[src/rtl/im_loader_pkg.sv]
// Shared definitions for the instruction-memory loader and the instruction memory.
package im_loader_pkg;

  localparam int unsigned MEM_BYTES_DEF = 2048;
  localparam int unsigned LEN_W_DEF     = 12;
  localparam int unsigned ST_W          = 2;

  localparam logic [ST_W-1:0] ST_IDLE = 2'd0;
  localparam logic [ST_W-1:0] ST_LOAD = 2'd1;
  localparam logic [ST_W-1:0] ST_PAD  = 2'd2;
  localparam logic [ST_W-1:0] ST_FIN  = 2'd3;

  typedef struct packed {
    logic        we;
    logic [31:0] addr;
    logic [7:0]  data;
  } mem_wr_t;

endpackage

[src/rtl/im_loader.sv]
// Streams a program image into the instruction memory one byte per cycle,
// zero-pads the final word and holds the CPU in reset while loading.
module im_loader
  import im_loader_pkg::*;
#(
  parameter int unsigned MEM_BYTES = MEM_BYTES_DEF,
  parameter int unsigned LEN_W     = LEN_W_DEF
) (
  input  logic             i_clk,
  input  logic             i_rst_n,
  input  logic             i_start,
  input  logic [31:0]      i_base_addr,
  input  logic [LEN_W-1:0] i_length,
  input  logic             i_byte_valid,
  input  logic [7:0]       i_byte,
  output logic             o_byte_ready,
  output logic             o_we,
  output logic [31:0]      o_waddr,
  output logic [7:0]       o_wdata,
  output logic             o_busy,
  output logic             o_cpu_hold,
  output logic             o_done,
  output logic             o_err,
  output logic [7:0]       o_checksum
);

  logic [ST_W-1:0]  r_state, w_state_nxt;
  logic [31:0]      r_base, w_base_nxt;
  logic [LEN_W-1:0] r_len, w_len_nxt;
  logic [LEN_W-1:0] r_idx, w_idx_nxt;
  mem_wr_t          r_wr, w_wr_nxt;
  logic             r_ready, w_ready_nxt;
  logic             r_busy, w_busy_nxt;
  logic             r_done, w_done_nxt;
  logic             r_err, w_err_nxt;
  logic [7:0]       r_sum, w_sum_nxt;

  logic w_xfer;
  logic w_last;
  logic w_bad;

  assign w_xfer = i_byte_valid & r_ready;
  assign w_last = (r_idx == r_len - LEN_W'(1));
  // 33-bit compare so a base near 2^32 cannot wrap past the bound check
  assign w_bad  = (i_base_addr[1:0] != 2'b00) ||
                  (({1'b0, i_base_addr} + 33'(i_length)) > 33'(MEM_BYTES));

  // Next-state and next-output logic
  always_comb begin
    w_state_nxt = r_state;
    w_base_nxt  = r_base;
    w_len_nxt   = r_len;
    w_idx_nxt   = r_idx;
    w_wr_nxt    = r_wr;
    w_wr_nxt.we = 1'b0;
    w_ready_nxt = r_ready;
    w_done_nxt  = 1'b0;
    w_err_nxt   = r_err;
    w_sum_nxt   = r_sum;

    case (r_state)
      ST_IDLE: begin
        if (i_start) begin
          w_base_nxt = i_base_addr;
          w_len_nxt  = i_length;
          w_idx_nxt  = '0;
          w_err_nxt  = 1'b0;
          w_sum_nxt  = 8'h00;
          if (w_bad) begin
            w_err_nxt   = 1'b1;
            w_state_nxt = ST_FIN;
          end else if (i_length == '0) begin
            w_state_nxt = ST_FIN;
          end else begin
            w_ready_nxt = 1'b1;
            w_state_nxt = ST_LOAD;
          end
        end
      end
      ST_LOAD: begin
        if (w_xfer) begin
          w_wr_nxt.we   = 1'b1;
          w_wr_nxt.addr = r_base + 32'(r_idx);
          w_wr_nxt.data = i_byte;
          w_sum_nxt     = r_sum + i_byte;
          w_idx_nxt     = r_idx + LEN_W'(1);
          if (w_last) begin
            w_ready_nxt = 1'b0;
            w_state_nxt = (r_len[1:0] != 2'b00) ? ST_PAD : ST_FIN;
          end
        end
      end
      ST_PAD: begin
        w_wr_nxt.we   = 1'b1;
        w_wr_nxt.addr = r_base + 32'(r_idx);
        w_wr_nxt.data = 8'h00;
        w_idx_nxt     = r_idx + LEN_W'(1);
        if (r_idx[1:0] == 2'b11) begin
          w_state_nxt = ST_FIN;
        end
      end
      ST_FIN: begin
        w_done_nxt  = 1'b1;
        w_state_nxt = ST_IDLE;
      end
      default: begin
        w_ready_nxt = 1'b0;
        w_state_nxt = ST_IDLE;
      end
    endcase

    w_busy_nxt = (w_state_nxt != ST_IDLE);
  end

  always_ff @(posedge i_clk or negedge i_rst_n) begin
    if (!i_rst_n) begin
      r_state <= ST_IDLE;
      r_base  <= '0;
      r_len   <= '0;
      r_idx   <= '0;
      r_wr    <= '0;
      r_ready <= 1'b0;
      r_busy  <= 1'b0;
      r_done  <= 1'b0;
      r_err   <= 1'b0;
      r_sum   <= 8'h00;
    end else begin
      r_state <= w_state_nxt;
      r_base  <= w_base_nxt;
      r_len   <= w_len_nxt;
      r_idx   <= w_idx_nxt;
      r_wr    <= w_wr_nxt;
      r_ready <= w_ready_nxt;
      r_busy  <= w_busy_nxt;
      r_done  <= w_done_nxt;
      r_err   <= w_err_nxt;
      r_sum   <= w_sum_nxt;
    end
  end

  assign o_byte_ready = r_ready;
  assign o_we         = r_wr.we;
  assign o_waddr      = r_wr.addr;
  assign o_wdata      = r_wr.data;
  assign o_busy       = r_busy;
  assign o_cpu_hold   = r_busy;
  assign o_done       = r_done;
  assign o_err        = r_err;
  assign o_checksum   = r_sum;

endmodule

[config.mk]
export PLATFORM = asap7
export DESIGN_NAME = im_loader
export DESIGN_NICKNAME = d
export VERILOG_FILES = /design/src/rtl/im_loader_pkg.sv /design/src/rtl/im_loader.sv
export SDC_FILE = /design/constraint.sdc
export NUM_CORES = 1
export LEC_CHECK = 0
export BUFFER_PORTS_ARGS = -buffer_cell BUFx2_ASAP7_75t_R
export CAP_MARGIN = 20
export CORE_UTILIZATION = 59
export CORNER = TC
export DETAILED_ROUTE_END_ITERATION = 16
export PLACE_DENSITY_LB_ADDON = 0.1
export SLEW_MARGIN = 20
export SYNTH_ARGS = -nofsm -noshare
export SYNTH_HDL_FRONTEND = slang
export SYNTH_SLANG_ARGS = --single-unit
[constraint.sdc]
# times in ps, capacitances in fF
create_clock -name i_clk -period 612 [get_ports i_clk]
set_input_delay 61.2 -clock i_clk [delete_from_list [all_inputs] [get_ports i_clk]]
set_output_delay 61.2 -clock i_clk [all_outputs]
set_load 0.5 [all_outputs]
==> results of run 1 <==
worst max-delay path, cell delays in order, from the launching register on:
cell         delay (ps)
DFFASRHQNx1          92
NOR2x1               25
FAx1                 31
MAJx2                37
MAJx2                30
OA21x2               27
OA21x2               30
OA22x2               37
OR3x1                44
OR3x1                46
OR5x1                58
XOR2x2               38
AO21x1               18
kinds of logic (layout without fill, tap and decap cells):
family                   count (synthesis)  count (layout)  share of synthesized area [%]
adder cells (fa/ha/maj)                 25              25                          3.371
XOR/XNOR                                70              70                          9.983
other                                    1             111                        0.03890
AO/OA/AOI/OAI                          227             227                          22.48
AND/OR/NAND/NOR                        252             252                          20.46
buffers and inverters                  132             225                          6.249
flip-flops                             111             111                          37.42
layout make-up:
type	count	share of cell area, %
timing repair buffer	116	7.075
clock buffer	14	1.442
multi-input combinational	574	49.31
tap	100	2.271
inverter	93	3.180
tie	111	3.782
clock inverter	2	0.1703
sequential	111	32.77
sequential cells by signal (all words and copies together), names as in the netlist:
register / flops
o_waddr: 32
r_base: 32
r_idx: 12
r_len: 12
o_checksum: 8
o_wdata: 8
r_state: 2
o_busy: 1
o_byte_ready: 1
o_done: 1
o_err: 1
o_we: 1
metal layers:
metal / up-vias / track usage, % / share of wire [%]
M5: 0 / 2.842 / 3.1
M2: 4333 / 27.09 / 40
M1: 3048 / - / -
M7: - / 0 / 0
M3: 394 / 19.85 / 47
M4: 57 / 2.385 / 10
M6: 0 / 0 / 0
worst min-delay path by stage:
stage                                      endpoint  slack, ps  cells after the start
after floorplan                    o_busy$_DFF_PN0_         40                      0
after global placement    o_checksum[4]$_DFFE_PN0P_         56                      1
after CTS                    o_wdata[5]$_DFFE_PN0P_          9                      2
after detailed placement  o_checksum[4]$_DFFE_PN0P_         57                      1
after global routing         o_wdata[6]$_DFFE_PN0P_       0.08                      2
final                        o_wdata[6]$_DFFE_PN0P_          4                      2
cells in the final DEF, fill, tap and decap left out, drive strengths merged, types with 8 or more instances in the layout:
cell type	netlist	final
OR2	18	18
XNOR2	26	26
AND2	50	50
AO22	13	13
OR3	29	29
OAI21	19	19
NAND2	26	26
NOR2	58	58
AND4	10	10
OR4	15	15
XOR2	44	44
INV	93	95
DFFASRHQN	111	111
AO21	111	111
AOI21	12	12
OA211	8	8
TIEHI	1	111
AND3	33	33
OA21	30	30
MAJ	18	18
BUF	39	130
per-stage QoR:
step	cell area (sq um)	hold WS (ps)
final	128.4	4.017
after global routing	128.4	0.07767
after CTS	127.7	9.404
after detailed placement	125.6	56.56
after global placement	125.6	56.05
after floorplan	117.3	40.04
power by group through the flow:
| stage | Combinational, W | Clock (W) | Sequential [W] |
|---|---|---|---|
| floorplan | 0.000538 | 0 | 0.000415 |
| global placement | 0.000612 | 0 | 0.000441 |
| detailed placement | 0.000618 | 0 | 0.000444 |
| CTS | 0.000619 | 0.000130 | 0.000437 |
| global route | 0.000652 | 0.000136 | 0.000445 |
| finish | 0.000618 | 0.000129 | 0.000438 |
==> key figures, run 1 <==
Routing
  – WL M4: 217 um
  – Wire per inst: about 1.9 um
  – DRT iter0 DRCs: 239
  – M2 wire length: 851 um
  – DRC Markers: 0
  – DR WL M3: approximately 990 um
  – DR vias/cell: between 6 and 7
  – Final wirelength: between 2000 and 2500 um
  – Post-DRT Antenna Nets: 0
  – Vias: 7832
  – Drt pass-1 iters: 4

Global route
  – Global-route wire length before repair: 3459 um
  – Overall global routing resource usage: 10.59%
  – GRT overflow: 0
  – Pin count of the biggest net entering global routing: 89
  – Number of global-route vias before repair: 7157

Yosys
  – Synth Cell Area: around 110 sq um
  – Async SR Flop Fraction: 100.0%
  – Synth top area cells: DFFASRHQNx1 37%, AO21x1 8.6%, XOR2x2 6.3%
  – Largest area contributor in the netlist: DFFASRHQNx1
  – Post-synthesis area per instance: 0.1375 sq um
  – Synthesized flop and latch total: 111
  – Post-Synthesis Cells: 818
  – Register area share after synthesis: 37.42%
  – Synth top area share: 37.42%
  – YS warnings: 1
  – Ys flop type: DFFASRHQNx1
  – Cell variety after synth: 38
  – Post-synth top cells: 111 x AO21x1, 111 x DFFASRHQNx1, 93 x INVx1

Finish
  – Number of inserted diodes: 0
  – Layout area overhead: 14.17%
  – Share of layout cells above drive strength 1: 33.89%
  – Final #Nets: 1079
  – Fillers: between 1k and 1.5k
  – Multi-input gate area: 63.31 sq um
  – Register area: between 40 and 50 sq um
  – Final Non-Filler Cells: 1121
  – Final Util: 69.07%

Placed design
  – Place WS: roughly 90 ps
  – Placed Instances: 1102
  – Final GP Congestion: 0.5628
  – DP Wirelength: approximately 1600 um
  – # port buffers: 109

Pwr
  – Total power: between 0.001 and 0.0015 W
  – Comb pwr share: between 50 and 60%
  – Power share of the sequential group: 36.9%
  – P per Cell Area: 9230 nW/um^2
  – Clk pwr share: 10.9%
  – Sw frac: about two fifths
  – Internal power: ~0.00073 W
  – VDD IR max: between 0.003 and 0.004 V
  – P_sw: roughly 0.00045 W
  – LEAKAGE: 86.24 nW

Clock tree
  – Num CTS Buffers: 9
  – Worst-path clk slew: around 32 ps
  – TritonCTS clock tree: done
  – Clock latency on the worst-skew pair: 67 ps
  – Post-CTS setup buffer count: 0
  – Post-CTS resize count: 0
  – Clock root buffer: BUFx4
  – Sink Count: 111
  – # H-tree levels: 3
  – Cts hold-fix bufs: 0
  – Clock buffer depth: 2

Timing
  – RSZ-0062 raised after global routing: no
  – Tcrit/Tclk final: 86.60%
  – Max Freq: around 1900 MHz
  – Worst Max-Slew Pin Slew: roughly 190 ps
  – Final Max Slew Viols: 0
  – Clock skew: between 5 and 6 ps
  – Total negative slack: 0 ps
  – Final setup viols: 0
  – Fin crit period: approximately 530 ps
  – Slew margin rel.: 39.93%
  – Worst setup margin: 82.01 ps
  – Final Hold Fails: 0

Floorplanning
  – Area of the core: about 190 sq um
  – Initial Util: 60.49%
  – Die height: 15.81 um
  – Die Wd: roughly 16 um
  – Row count: 50
  – IO Pins: 110
  – Die Area: 249.8 sq um

Critical path
  – Flop-to-flop setup slack: around 80 ps
  – WP data required: 664 ps
  – Worst Setup SP: r_idx[0]$_DFFE_PN0P_
  – Crit start category: flip-flop
  – CP max FO: 8
  – CP endpoint kind: flip-flop
  – CP arrival: 582 ps
  – R2R Path End: o_waddr[31]$_DFFE_PN0P_
  – Number of cells on the worst reg-to-reg path: 12
  – WS Path Type: flip-flop to flip-flop
  – Worst setup endpoint: o_waddr[31]$_DFFE_PN0P_
  – R2R Path Start: r_idx[0]$_DFFE_PN0P_

Status
  – Status: finished clean

Min path
  – Worst Hold Class: input pin to asynchronous set/reset pin

Run
  – Max cap viols: 0
Power figures use the tool's default switching activity.
==> run 2, diff against run 1 <==
--- a/config.mk
+++ b/config.mk
@@ -7,10 +7,11 @@
 export LEC_CHECK = 0
 export BUFFER_PORTS_ARGS = -buffer_cell BUFx2_ASAP7_75t_R
 export CAP_MARGIN = 20
-export CORE_UTILIZATION = 59
+export CORE_UTILIZATION = 60
 export CORNER = TC
+export CTS_BUF_LIST = BUFx4_ASAP7_75t_R
 export DETAILED_ROUTE_END_ITERATION = 16
-export PLACE_DENSITY_LB_ADDON = 0.1
+export PLACE_DENSITY = 0.84
 export SLEW_MARGIN = 20
 export SYNTH_ARGS = -nofsm -noshare
 export SYNTH_HDL_FRONTEND = slang
==> run 2 against run 1 <==
Effect of this change:
- global-route usage is 0.11 points lower
- cell count fell by 0.27%
- combinational power hardly changed
- power is 1.9% lower
- maximum frequency about the same
- first-iteration DRC count is 10% lower
- core utilization barely moved
==> key figures, run 2 (synthesis gave the netlist of run 1 again) <==
Status
  – Status: finished clean (unchanged)

Critical path
  – Max incr delay on CP: 83 ps (was 92 ps)
  – CP arrival: 581 ps (was 582 ps)
  – Crit start category: flip-flop (unchanged)
  – R2R Path End: o_waddr[31]$_DFFE_PN0P_ (unchanged)
  – Worst setup endpoint: o_waddr[31]$_DFFE_PN0P_ (unchanged)
  – R2R Path Start: r_idx[1]$_DFFE_PN0P_ (was r_idx[0]$_DFFE_PN0P_)
  – Number of cells on the worst reg-to-reg path: 12 (unchanged)
  – Worst Setup SP: r_idx[1]$_DFFE_PN0P_ (was r_idx[0]$_DFFE_PN0P_)
  – Slowest CP cell: DFFASRHQNx1 (unchanged)
  – Flop-to-flop setup slack: 82 ps (about the same)
  – CP max FO: 6 (was 8)
  – Worst path cell trace: INVx1 > FAx1 > MAJx2 > MAJx2 > OA21x2 > OA21x2 > OA22x2 > OR3x1 > OR3x1 > OR5x1 > XOR2x2 > AO21x1 (was NOR2x1 > FAx1 > MAJx2 > MAJx2 > OA21x2 > OA21x2 > OA22x2 > OR3x1 > OR3x1 > OR5x1 > XOR2x2 > AO21x1)
  – CP endpoint kind: flip-flop (unchanged)
  – WP data required: 663 ps (was 664 ps)
  – WS Path Type: flip-flop to flip-flop (unchanged)

Floorplanning
  – IO Pins: 110 (unchanged)
  – Die height: 15.69 um (was 15.81 um)
  – Die Wd: 15.69 um (was 15.81 um)
  – Initial Util: 60.97% (was 60.49%)
  – Area of the core: 184.4 sq um (was 185.9 sq um)
  – Die Area: 246.2 sq um (was 249.8 sq um)
  – Row count: 50 (unchanged)

Timing
  – Clock skew: 6.046 ps (was 5.369 ps)
  – Fin crit period: 529.9 ps (was 530.0 ps)
  – Worst setup margin: 82.06 ps (was 82.01 ps)
  – Final Max Slew Viols: 0 (unchanged)
  – Total negative slack: 0 ps (unchanged)
  – Max Freq: 1887 MHz (about the same)
  – Final Hold Fails: 0 (unchanged)
  – Worst Max-Slew Pin Slew: 195.3 ps (was 192.2 ps)
  – Slew margin rel.: 38.97% (was 39.93%)
  – RSZ-0062 raised after global routing: no (unchanged)
  – Tcrit/Tclk final: 86.59% (was 86.60%)
  – Final setup viols: 0 (unchanged)

Placed design
  – Placed Instances: 1102 (unchanged)
  – Final GP Congestion: 0.5675 (was 0.5628)
  – DP Wirelength: 1637 um (was 1621 um)
  – Place WS: 88.17 ps (was 89.01 ps)
  – # port buffers: 109 (unchanged)

Clock tree
  – TritonCTS clock tree: done (unchanged)
  – Post-CTS resize count: 0 (unchanged)
  – Sink Count: 111 (unchanged)
  – Num CTS Buffers: 9 (unchanged)
  – Clock buffer depth: 2 (unchanged)
  – Clock root buffer: BUFx4 (unchanged)
  – Cts hold-fix bufs: 0 (unchanged)
  – Post-CTS setup buffer count: 0 (unchanged)
  – Clock latency on the worst-skew pair: 69 ps (was 67 ps)
  – Worst-path clk slew: 33 ps (was 32 ps)
  – # H-tree levels: 3 (unchanged)

Routing
  – DR WL M3: 999 um (was 990 um)
  – M2 wire length: 782 um (was 851 um)
  – Vias: 8003 (was 7832)
  – DR vias/cell: 7.158 (was 6.987)
  – WL M4: 245 um (was 217 um)
  – DRC Markers: 0 (unchanged)
  – Wire per inst: 1.885 um (was 1.896 um)
  – Final wirelength: 2107 um (was 2125 um)
  – DRT iter0 DRCs: 215 (was 239)
  – Drt pass-1 iters: 4 (unchanged)
  – Post-DRT Antenna Nets: 0 (unchanged)

Finish
  – Layout area overhead: 13.26% (was 14.17%)
  – Final Non-Filler Cells: 1118 (was 1121)
  – Share of layout cells above drive strength 1: 33.69% (was 33.89%)
  – Number of inserted diodes: 0 (unchanged)
  – Most frequent cells in the layout: 111 x AO21x1, 111 x DFFASRHQNx1, 111 x TIEHIx1 (unchanged)
  – Final #Nets: 1076 (was 1079)

Global route
  – Global-route wire length before repair: 3390 um (was 3459 um)
  – Overall global routing resource usage: 10.48% (was 10.59%)
  – Pin count of the biggest net entering global routing: 87 (was 89)
  – GRT overflow: 0 (unchanged)
  – Number of global-route vias before repair: 7243 (was 7157)

Pwr
  – LEAKAGE: 84.30 nW (was 86.24 nW)
  – P per Cell Area: 9123 nW/um^2 (was 9230 nW/um^2)
  – VDD IR max: 0.003365 V (was 0.003092 V)

Min path
  – Worst Hold Class: input pin to flip-flop (was input pin to asynchronous set/reset pin)

Run
  – Max cap viols: 0 (unchanged)
==> run 2: how the worst min path moves through the flow <==
stage                               from                        end  slack (ps)  cells after the start
2_1_floorplan                    i_rst_n           o_busy$_DFF_PN0_          40                      0
3_3_place_gp   o_checksum[6]$_DFFE_PN0P_  o_checksum[6]$_DFFE_PN0P_          56                      1
3_5_place_dp   o_checksum[3]$_DFFE_PN0P_  o_checksum[3]$_DFFE_PN0P_          57                      1
4_1_cts                        i_byte[5]     o_wdata[5]$_DFFE_PN0P_           8                      2
5_1_grt                        i_byte[5]     o_wdata[5]$_DFFE_PN0P_           6                      2
6_report                       i_byte[1]     o_wdata[1]$_DFFE_PN0P_          10                      2
==> run 2: power by group <==
part / switching, W / internal [W] / total, W / leakage (nW)
clock: 0.0000733 / 0.0000349 / 0.000108 / 1.82
sequential: 0.000100 / 0.000335 / 0.000435 / 18.4
combinational: 0.000282 / 0.000337 / 0.000619 / 64.1
total: 0.000456 / 0.000706 / 0.00116 / 84.3
==> run 2: critical path, delay by kind of cell (launching register included) <==
kind	cells	cell delay, ps
flip-flops	1	83
AND/OR/NAND/NOR	3	148
AO/OA/AOI/OAI	4	111
XOR/XNOR	1	38
buffers and inverters	1	30
adder cells (fa/ha/maj)	3	100
==> run 2: final cells by class <==
class | instances | area [sq um]
multi-input cells | 574 | 63.31
fillers | 985 | 57.07
flip-flops and latches | 111 | 42.08
repair buffers | 113 | 8.369
tie cells | 111 | 4.855
inverters | 93 | 4.082
well taps | 100 | 2.916
clock buffers | 10 | 1.021
clock inverters | 6 | 0.7436
==> run 2: stage by stage <==
| stage | hold WS [ps] | instance area [sq um] | utilization [%] | total power, W |
|---|---|---|---|---|
| global route | 5.664 | 127.4 | 69.06 | 0.001208 |
| detailed placement | 56.83 | 125.6 | 68.10 | 0.001061 |
| floorplan | 40.04 | 117.3 | - | 0.0009527 |
| CTS | 8.320 | 127.4 | 69.06 | 0.001165 |
| finish | 10.03 | 127.4 | 69.06 | 0.001162 |
| global placement | 56.43 | 125.6 | 68.10 | 0.001049 |
==> run 2: per-layer routing <==
metal / vias up / GRT usage, % / share of wire (%)
M1: 3041 / - / -
M4: 79 / 2.245 / 12
M3: 521 / 20.26 / 47
M7: - / 0 / 0
M2: 4362 / 25.90 / 37
M6: 0 / 0 / 0
M5: 0 / 2.983 / 3.7
==> run 3, diff against run 2 <==
--- a/config.mk
+++ b/config.mk
@@ -5,9 +5,10 @@
 export SDC_FILE = /design/constraint.sdc
 export NUM_CORES = 1
 export LEC_CHECK = 0
+export ABC_AREA = 1
 export BUFFER_PORTS_ARGS = -buffer_cell BUFx2_ASAP7_75t_R
 export CAP_MARGIN = 20
-export CORE_UTILIZATION = 60
+export CORE_UTILIZATION = 61
 export CORNER = TC
 export CTS_BUF_LIST = BUFx4_ASAP7_75t_R
 export DETAILED_ROUTE_END_ITERATION = 16
==> run 3 against run 2 <==
Effect of this change:
- setup slack better by 66 ps
- global-route usage down 0.16 points
- critical path depth up 2
- power down 4.1%
- maximum frequency up 14%
- core utilization up 1.3 points
- worst hold slack worse by 6.0 ps
- clock power down 6%
- cell count up 16%
- critical endpoint is now o_waddr[27]$_DFFE_PN0P_
==> key figures, run 3 <==
Routing
  – DR WL M3: 1058 um (was 999 um)
  – Wire per inst: 1.699 um (was 1.885 um)
  – DRT iter0 DRCs: 155 (was 215)
  – Vias: 8654 (was 8003)
  – DR vias/cell: 6.667 (was 7.158)
  – WL M4: 233 um (was 245 um)
  – DRC Markers: 0 (unchanged)
  – Post-DRT Antenna Nets: 0 (unchanged)
  – Final wirelength: 2205 um (was 2107 um)
  – M2 wire length: 837 um (was 782 um)
  – Drt pass-1 iters: 4 (unchanged)

Floorplanning
  – Die Area: 266.2 sq um (was 246.2 sq um)
  – Die height: 16.32 um (was 15.69 um)
  – Initial Util: 62.48% (was 60.97%)
  – Area of the core: 200.2 sq um (was 184.4 sq um)
  – IO Pins: 110 (unchanged)
  – Die Wd: 16.32 um (was 15.69 um)
  – Row count: 52 (was 50)

Timing
  – Final setup viols: 0 (unchanged)
  – Fin crit period: 463.5 ps (was 529.9 ps)
  – Slew margin rel.: 18.63% (was 38.97%)
  – Worst hold slack: 4.058 ps (was 10.03 ps)
  – Clock skew: 6.616 ps (was 6.046 ps)
  – Worst Max-Slew Pin Slew: 260.4 ps (was 195.3 ps)
  – Final Max Slew Viols: 0 (unchanged)
  – RSZ-0062 raised after global routing: no (unchanged)
  – Final Hold Fails: 0 (unchanged)
  – Tcrit/Tclk final: 75.74% (was 86.59%)
  – Max Freq: 2157 MHz (was 1887 MHz)
  – Total negative slack: 0 ps (unchanged)

Yosys
  – Synth Cell Area: 125.1 sq um (was 112.5 sq um)
  – Ys flop type: DFFASRHQNx1 (unchanged)
  – Synth top area cells: DFFASRHQNx1 34%, NOR2x1 8.7%, AO21x1 7.4% (was DFFASRHQNx1 37%, AO21x1 8.6%, XOR2x2 6.3%)
  – Post-Synthesis Cells: 988 (was 818)
  – Async SR Flop Fraction: 100.0% (unchanged)
  – Register area share after synthesis: 33.65% (was 37.42%)
  – Largest area contributor in the netlist: DFFASRHQNx1 (unchanged)
  – Post-synth top cells: 162 x INVx1, 125 x NOR2x1, 111 x DFFASRHQNx1 (was 111 x AO21x1, 111 x DFFASRHQNx1, 93 x INVx1)
  – Synthesized flop and latch total: 111 (unchanged)
  – Count leader, synth: INVx1
  – Synth top area share: 33.65% (was 37.42%)
  – Cell variety after synth: 37 (was 38)
  – Post-synthesis area per instance: 0.1266 sq um (was 0.1375 sq um)
  – YS warnings: 1 (unchanged)

Critical path
  – R2R Path Start: r_idx[0]$_DFFE_PN0P_ (was r_idx[1]$_DFFE_PN0P_)
  – Worst Setup SP: r_idx[0]$_DFFE_PN0P_ (was r_idx[1]$_DFFE_PN0P_)
  – WS Path Type: flip-flop to flip-flop (unchanged)
  – Flop-to-flop setup slack: 148 ps (was 82 ps)
  – Crit start category: flip-flop (unchanged)
  – CP arrival: 512 ps (was 581 ps)
  – WP data required: 660 ps (was 663 ps)
  – CP max FO: 7 (was 6)
  – R2R Path End: o_waddr[27]$_DFFE_PN0P_ (was o_waddr[31]$_DFFE_PN0P_)
  – Number of cells on the worst reg-to-reg path: 14 (was 12)
  – CP endpoint kind: flip-flop (unchanged)

Clock tree
  – Clock latency on the worst-skew pair: 69 ps (about the same)
  – # H-tree levels: 3 (unchanged)
  – Post-CTS resize count: 0 (unchanged)
  – Clock root buffer: BUFx4 (unchanged)
  – Sink Count: 111 (unchanged)
  – Worst-path clk slew: 32 ps (was 33 ps)
  – Clock buffer depth: 2 (unchanged)
  – TritonCTS clock tree: done (unchanged)
  – Num CTS Buffers: 9 (unchanged)

Finish
  – Most frequent cells in the layout: 162 x INVx1, 125 x NOR2x1, 111 x DFFASRHQNx1, 111 x TIEHIx1, 109 x BUFx2 (was 111 x AO21x1, 111 x DFFASRHQNx1, 111 x TIEHIx1)
  – Commonest non-fill, non-tap cell in the layout: INVx1
  – Layout area overhead: 12.57% (was 13.26%)
  – Share of layout cells above drive strength 1: 22.78% (was 33.69%)
  – Number of inserted diodes: 0 (unchanged)
  – Final Util: 70.33% (was 69.06%)
  – Register area: 42.08 sq um (unchanged)
  – Final #Nets: 1253 (was 1076)
  – Multi-input gate area: 73.02 sq um (was 63.31 sq um)
  – Fillers: 1112 (was 985)

Pwr
  – P per Cell Area: 7913 nW/um^2 (was 9123 nW/um^2)
  – LEAKAGE: 89.62 nW (was 84.30 nW)
  – Clk pwr share: 9.0% (was 9.3%)
  – Comb pwr share: 52.3% (was 53.3%)
  – P_sw: 0.0004406 W (was 0.0004557 W)
  – Power share of the sequential group: 38.7% (was 37.4%)
  – Internal power: 0.0006732 W (was 0.0007062 W)
  – VDD IR max: 0.002548 V (was 0.003365 V)
  – Sw frac: 39.56% (was 39.22%)

Run
  – Max cap viols: 0 (unchanged)

Min path
  – Worst Hold Class: input pin to asynchronous set/reset pin (was input pin to flip-flop)

Placed design
  – # port buffers: 109 (unchanged)
  – Final GP Congestion: 0.5583 (was 0.5675)
  – DP Wirelength: 1801 um (was 1637 um)

Global route
  – Pin count of the biggest net entering global routing: 91 (was 87)
  – Global-route wire length before repair: 3673 um (was 3390 um)
  – GRT overflow: 0 (unchanged)
  – Overall global routing resource usage: 10.32% (was 10.48%)
  – Number of global-route vias before repair: 7923 (was 7243)

Status
  – Status: finished clean (unchanged)
==> run 3: worst max path at each step <==
stage / slack, ps / cells past startpoint / end
6_report: 148 / 14 / o_waddr[27]$_DFFE_PN0P_
5_1_grt: 127 / 14 / o_waddr[27]$_DFFE_PN0P_
4_1_cts: 149 / 14 / o_waddr[27]$_DFFE_PN0P_
3_5_place_dp: 154 / 14 / o_waddr[27]$_DFFE_PN0P_
3_3_place_gp: 158 / 14 / o_waddr[27]$_DFFE_PN0P_
2_1_floorplan: 188 / 14 / o_waddr[27]$_DFFE_PN0P_
==> run 3: through the flow <==
stage	cells	total power (W)	instance area, sq um	setup slack [ps]
after floorplan	1098	0.0009075	129.9	187.5
after global placement	1280	0.001011	138.7	158.4
after detailed placement	1280	0.001020	138.7	153.6
after CTS	1295	0.001117	140.1	148.8
after global routing	1298	0.001161	140.8	126.6
final	1298	0.001114	140.8	148.5
==> run 3: power groups by stage <==
stage / sequential [W] / clock (W) / combinational, W
after floorplan: 0.000421 / 0 / 0.000486
after global placement: 0.000436 / 0 / 0.000575
after detailed placement: 0.000438 / 0 / 0.000582
after CTS: 0.000431 / 0.000102 / 0.000584
after global routing: 0.000438 / 0.000107 / 0.000615
final: 0.000431 / 0.000101 / 0.000582
==> run 3: kinds of logic after synthesis <==
logic type      share of synthesized area [%]
flops                                   33.65
xor+xnor                                8.744
buf+inv                                 7.928
compound gates                          20.35
fa+ha+maj                               1.143
simple gates                            28.16
other cells                           0.03498
==> run 3: repair_timing <==
action                                  in CTS  in global routing
hold endpoints to repair                     0                 14
setup buffers                                0                  0
endpoints found under the setup margin       0                  0
hold buffers                                 0                  1
==> run 3: worst max-delay path, cell delays in order, from the launching register on <==
cell	delay [ps]
DFFASRHQNx1	91
NOR2x1	33
FAx1	28
INVx1	20
NAND3x1	21
AO21x1	32
NOR2x2	17
OAI21x1	29
NOR3x2	25
NAND2x2	26
NOR2x2	21
NAND3x2	32
NOR2x2	23
XOR2x2	31
AOI21x1	11
==> run 3: metal layers <==
layer	GRT usage [%]	part of all wire (%)
M7	0	0
M3	20.37	48
M4	2.001	11
M2	25.35	38
M5	2.846	3.4
M6	0	0
==> run 3: area by class of cell <==
class	count	share of cell area (%)
well taps	104	2.154
repair buffers	116	6.494
clock inverters	6	0.3314
tie cells	111	3.449
multi-input cells	676	51.87
flip-flops and latches	111	29.89
inverters	165	5.158
clock buffers	9	0.6525
